**src/rtl/spi_rx.sv**
```systemverilog
// Mode-0 SPI peripheral receiver. SCK/CSN/SDI are oversampled in the clk_sys_i domain and
// deserialized MSB-first into a single-entry valid/ready holding register.
//
// state     | meaning
// ----------+-----------------------------------------------------------------
// WAIT_IDLE | after reset; ignore the bus until CSN is seen high
// IDLE      | CSN high, no frame in progress
// SHIFT     | CSN low, sampling SDI on each SCK rising edge
module spi_rx #(
   parameter int SYNC_STAGES = 2
) (
   input  logic       clk_sys_i,
   input  logic       rst_i,
   input  logic       spi_sck_i,
   input  logic       spi_csn_i,
   input  logic       spi_sd_i,
   output logic [7:0] rx_data_o,
   output logic       rx_first_o,
   output logic       rx_valid_o,
   input  logic       rx_ready_i,
   output logic       abort_o,
   output logic       overrun_o,
   input  logic       overrun_clr_i
);

   localparam int FW = $clog2(SYNC_STAGES + 2);
   localparam logic [FW-1:0] FLUSH_INIT = FW'(SYNC_STAGES + 1);

   typedef enum logic [1:0] {
      WAIT_IDLE = 2'd0,
      IDLE      = 2'd1,
      SHIFT     = 2'd2
   } state_t;

   logic [SYNC_STAGES-1:0] sck_sync_q, sck_sync_d;
   logic [SYNC_STAGES-1:0] csn_sync_q, csn_sync_d;
   logic [SYNC_STAGES-1:0] sdi_sync_q, sdi_sync_d;
   logic                   sck_s, csn_s, sdi_s;

   logic          sck_prev_q, sck_prev_d;
   logic          sample_q, sample_d;
   logic          sdi_smp_q, sdi_smp_d;
   logic          csn_p_q, csn_p_d;
   logic [FW-1:0] flush_q, flush_d;

   state_t     state_q, state_d;
   logic [7:0] shift_q, shift_d;
   logic [2:0] cnt_q, cnt_d;
   logic       first_q, first_d;

   logic [7:0] data_q, data_d;
   logic       rx_first_q, rx_first_d;
   logic       valid_q, valid_d;
   logic       abort_q, abort_d;
   logic       overrun_q, overrun_d;

   assign sck_s = sck_sync_q[SYNC_STAGES-1];
   assign csn_s = csn_sync_q[SYNC_STAGES-1];
   assign sdi_s = sdi_sync_q[SYNC_STAGES-1];

   always_comb begin
      sck_sync_d = {sck_sync_q[SYNC_STAGES-2:0], spi_sck_i};
      csn_sync_d = {csn_sync_q[SYNC_STAGES-2:0], spi_csn_i};
      sdi_sync_d = {sdi_sync_q[SYNC_STAGES-2:0], spi_sd_i};

      // The sample strobe, its SDI bit and CSN are registered together so the
      // FSM always sees a consistent snapshot of the bus.
      sck_prev_d = sck_s;
      sample_d   = sck_s & ~sck_prev_q & ~csn_s;
      sdi_smp_d  = sdi_s;
      csn_p_d    = csn_s;
      flush_d    = (flush_q != '0) ? flush_q - 1'b1 : flush_q;

      state_d    = state_q;
      shift_d    = shift_q;
      cnt_d      = cnt_q;
      first_d    = first_q;
      data_d     = data_q;
      rx_first_d = rx_first_q;
      valid_d    = valid_q;
      abort_d    = 1'b0;
      overrun_d  = overrun_q;

      if (valid_q && rx_ready_i) begin
         valid_d = 1'b0;
      end
      if (overrun_clr_i) begin
         overrun_d = 1'b0;
      end

      case (state_q)
         // The synchronizers reset to CSN high; wait until they hold real pin
         // samples so a frame already in progress is not mistaken for idle.
         WAIT_IDLE: begin
            if ((flush_q == '0) && csn_p_q) begin
               state_d = IDLE;
            end
         end
         IDLE: begin
            cnt_d = 3'd0;
            if (!csn_p_q) begin
               state_d = SHIFT;
               first_d = 1'b1;
            end
         end
         SHIFT: begin
            if (csn_p_q) begin
               state_d = IDLE;
               cnt_d   = 3'd0;
               abort_d = (cnt_q != 3'd0);
            end else if (sample_q) begin
               shift_d = {shift_q[6:0], sdi_smp_q};
               cnt_d   = cnt_q + 3'd1;
               if (cnt_q == 3'd7) begin
                  first_d = 1'b0;
                  if (!valid_q || rx_ready_i) begin
                     data_d     = {shift_q[6:0], sdi_smp_q};
                     rx_first_d = first_q;
                     valid_d    = 1'b1;
                  end else begin
                     overrun_d = 1'b1;
                  end
               end
            end
         end
         default: begin
            state_d = WAIT_IDLE;
         end
      endcase
   end

   always_ff @(posedge clk_sys_i) begin
      if (rst_i) begin
         sck_sync_q <= '0;
         csn_sync_q <= '1;
         sdi_sync_q <= '0;
         sck_prev_q <= 1'b0;
         sample_q   <= 1'b0;
         sdi_smp_q  <= 1'b0;
         csn_p_q    <= 1'b1;
         flush_q    <= FLUSH_INIT;
         state_q    <= WAIT_IDLE;
         shift_q    <= 8'h00;
         cnt_q      <= 3'd0;
         first_q    <= 1'b0;
         data_q     <= 8'h00;
         rx_first_q <= 1'b0;
         valid_q    <= 1'b0;
         abort_q    <= 1'b0;
         overrun_q  <= 1'b0;
      end else begin
         sck_sync_q <= sck_sync_d;
         csn_sync_q <= csn_sync_d;
         sdi_sync_q <= sdi_sync_d;
         sck_prev_q <= sck_prev_d;
         sample_q   <= sample_d;
         sdi_smp_q  <= sdi_smp_d;
         csn_p_q    <= csn_p_d;
         flush_q    <= flush_d;
         state_q    <= state_d;
         shift_q    <= shift_d;
         cnt_q      <= cnt_d;
         first_q    <= first_d;
         data_q     <= data_d;
         rx_first_q <= rx_first_d;
         valid_q    <= valid_d;
         abort_q    <= abort_d;
         overrun_q  <= overrun_d;
      end
   end

   assign rx_data_o  = data_q;
   assign rx_first_o = rx_first_q;
   assign rx_valid_o = valid_q;
   assign abort_o    = abort_q;
   assign overrun_o  = overrun_q;

endmodule

```
**config.mk**
```make
export PLATFORM = asap7
export DESIGN_NAME = spi_rx
export DESIGN_NICKNAME = d
export VERILOG_FILES = /design/src/rtl/spi_rx.sv
export SDC_FILE = /design/constraint.sdc
export NUM_CORES = 1
export LEC_CHECK = 0
export BUFFER_PORTS_ARGS = -buffer_cell BUFx2_ASAP7_75t_R
export CELL_PAD_IN_SITES_DETAIL_PLACEMENT = 0
export CELL_PAD_IN_SITES_GLOBAL_PLACEMENT = 1
export CORE_MARGIN = 1.5
export CORE_UTILIZATION = 35
export CORNER = TC
export DETAILED_ROUTE_END_ITERATION = 7
export PLACE_DENSITY_LB_ADDON = 0.1
export SYNTH_ARGS = -nofsm -noshare
export SYNTH_HDL_FRONTEND = slang
export SYNTH_SLANG_ARGS = --single-unit
```
**constraint.sdc**
```tcl
# times in ps, capacitances in fF
create_clock -name clk_sys_i -period 540 [get_ports clk_sys_i]
set_input_delay 81 -clock clk_sys_i [delete_from_list [all_inputs] [get_ports clk_sys_i]]
set_output_delay 81 -clock clk_sys_i [all_outputs]
set_load 5 [all_outputs]
```
==> qor.log <==
INFO  outcome        run_status=complete, no violations
INFO  placed_design  placed_cell_area=23.50squm
INFO  global_route   first_global_vias=1,234
INFO  clock_network  cts_hold_repair.buffers=0
INFO  floorplan      die_width=10.77um
INFO  synth          ys_seq_elements=37
INFO  clock_network  cts_setup_buffers=0
INFO  global_route   gr_util_all_layers=3.850%
INFO  floorplan      fp-row-count=28
INFO  sta            final_hold_vio_count=0
INFO  synth          synth_area=21.16squm
INFO  clock_network  htree_levels=2
INFO  sta            report.final.setup_viol=0
INFO  clock_network  bufs_on_longest_clock_path=2
INFO  sta            final.min_clock_period=285.2ps
INFO  cells_and_area fill_cells=305
INFO  min_path       min_path_type=in2reg
INFO  route          drcViolationCount=0
INFO  sta            rsz0062_at_grt=false
INFO  clock_network  cts-resized-gates=0
INFO  floorplan      initial_core_util=36.24%
INFO  worst_setup_path class_of_the_most_critical_setup_path=reg2reg
INFO  sta            worst-slew-pin-transition=144.9ps
INFO  pwr            ir_drop=1.103mV
INFO  cells_and_area num-nets-final=177
INFO  worst_setup_path critical_path_peak_fanout=13
INFO  synth          yosys_warnings=1
INFO  synth          synth_nets=159
INFO  global_route   grt_pass1_wl=554um
INFO  cells_and_area mostFrequentLayoutCells=DFFHQNx1, INVx1, BUFx2
INFO  cells_and_area ratio_of_cells_with_drive_above_1_in_the_final_layout=33.92%
INFO  floorplan      fp.dieArea=116.1squm
INFO  route          route.detailed.vias_per_inst=5.621
INFO  cells_and_area area.growth.synth_to_final=14.88%
INFO  placed_design  place.detailed.hpwl=233.3um
INFO  cells_and_area finish.instance_area=24.30squm
INFO  pwr            pwr_density=5675nW/um^2
INFO  clock_network  cts.root.buffer_cell=BUFx2
INFO  pwr            leakagePower=0.02174uW
INFO  route          route.detailed.wl_per_inst=1.476um
INFO  sta            timing.slew.headroom=54.72%
INFO  synth          yosysUniqueCellTypes=24
INFO  global_route   grt_start_max_net_pins=22
INFO  sta            fmax=3.507GHz
INFO  clock_network  tritoncts=done
INFO  sta            timing_max_transition_violations_final=0
INFO  synth          synthesis.instances=152
INFO  worst_setup_path crit_path_end_kind=register
INFO  clock_network  numCtsBuffers=5
INFO  placed_design  place_congestion=0.5152
INFO  worst_setup_path required_time_of_the_critical_path=584ps
INFO  route          vias=1,276
INFO  clock_network  cts.reportedPaths.clkPinSlew=34ps
INFO  cells_and_area stdcell_count=227
INFO  route          antenna_violating_nets_post_route=0
INFO  flow_run       maxCapViolCount=0
INFO  floorplan      num_io_pins=19
INFO  floorplan      die_height=10.77um
INFO  sta            skew=4.723ps
INFO  cells_and_area layout_commonest_cell=DFFHQNx1
INFO  sta            setup_total_negative_slack=0ps
INFO  synth          synth_seq_area_share=51.00%
INFO  route          final_wirelength=335um
INFO  synth          avgSynthCellArea=0.1392squm
INFO  clock_network  insertion_delay=54ps
INFO  global_route   grt_overflow_total=0
INFO  worst_setup_path cp_data_arrival_time=329ps
INFO  worst_setup_path critPathLaunchType=register
INFO  sta            layout_worst_path_cycle_share=52.81%
INFO  placed_design  place_inst=219
INFO  cells_and_area insertedDiodeCount=0
INFO  route          detailedRoute.firstIterationViolations=9
INFO  clock_network  clock-sinks=37
INFO  route          drt_first_pass_iters=2
INFO  floorplan      placeableCoreArea=58.38squm
INFO  cells_and_area fin_util=41.63%
INFO  placed_design  numPortBuffers=18
==> cells in the mapped netlist, drive strengths merged <==
master  count  area, sq um
DFFHQN     37        10.79
NOR2        7       0.6707
OA211       9        1.050
OR3         4       0.3499
AND4        2       0.2041
OAI21       3       0.3499
OR4         1       0.1021
INV        28        1.225
AO32        2       0.2333
OA21       10        1.021
OR2         3       0.2624
OAI22       1       0.1458
AOI21       1       0.1166
AND2        8       0.6998
AOI211      8        1.400
AND3        6       0.5249
BUF         7       0.5978
OR5         3       0.3645
AO21        1      0.08748
NAND2      11       0.9623
==> through the flow <==
stage	hold slack, ps	setup slack, ps	total power (uW)
2_1_floorplan	45.68	291.8	90.11
3_3_place_gp	47.59	239.6	91.07
3_5_place_dp	47.11	236.5	91.12
4_1_cts	39.72	256.2	138.9
5_1_grt	37.11	247.3	141.2
6_report	40.83	254.8	137.9
==> logic make-up (layout without fill, tap and decap cells) <==
group | after synthesis | count (layout) | share of synthesized area, %
compound gates | 35 | 35 | 20.81
buf+inv | 35 | 54 | 8.615
flops | 37 | 37 | 51.00
simple gates | 45 | 45 | 19.57
==> critical path, stage by stage, from the launching register on <==
cell      delay (ps)
DFFHQNx1          74
OR3x1             37
OR5x2             84
NOR2x2            40
OA211x2           36
==> registers in the layout, summed over array words and instances (netlist names), 2 cells and up <==
name	cells
state_q	2
cnt_q	3
sdi_sync_q	2
shift_q	7
sck_sync_q	2
flush_q	2
csn_sync_q	2
rx_data_o	8
==> routing by layer <==
layer  GRT usage, %  vias up  wire, um
M1                -      538         -
M6                0        0         0
M7                0        -         0
M4            2.246       16        23
M5            1.292        0         9
M3            7.264       40       156
M2            8.057      682       147
==> layout make-up <==
class,count,area (sq um),share of cell area [%]
multi-input combinational,80,8.544,35.15
sequential,37,10.79,44.39
timing repair buffer,18,1.312,5.399
tap,56,1.633,6.719
inverter,28,1.225,5.039
clock buffer,8,0.8019,3.299
==> worst paths after layout <==
path                            start                   endpoint  slack (ps)  cells past startpoint
max             cnt_q[0]$_SDFFE_PP0P_  rx_data_o[3]$_SDFFE_PP0P_         255                      4
min                         spi_sck_i   sck_sync_q[0]$_SDFF_PP0_          41                      2
max reg2reg     cnt_q[0]$_SDFFE_PP0P_  rx_data_o[3]$_SDFFE_PP0P_         255                      4
min reg2reg  csn_sync_q[0]$_SDFF_PP1_   csn_sync_q[1]$_SDFF_PP1_          46                      1
==> power breakdown <==
| group | switching [uW] | total [uW] | internal [uW] | leakage [uW] |
|---|---|---|---|---|
| logic | 2.87 | 4.87 | 1.99 | 0.0127 |
| clock network | 26.6 | 50.5 | 23.8 | 0.000921 |
| registers | 0.957 | 82.6 | 81.6 | 0.00814 |
| total | 30.5 | 138 | 107 | 0.0217 |
Power figures use the tool's default switching activity.
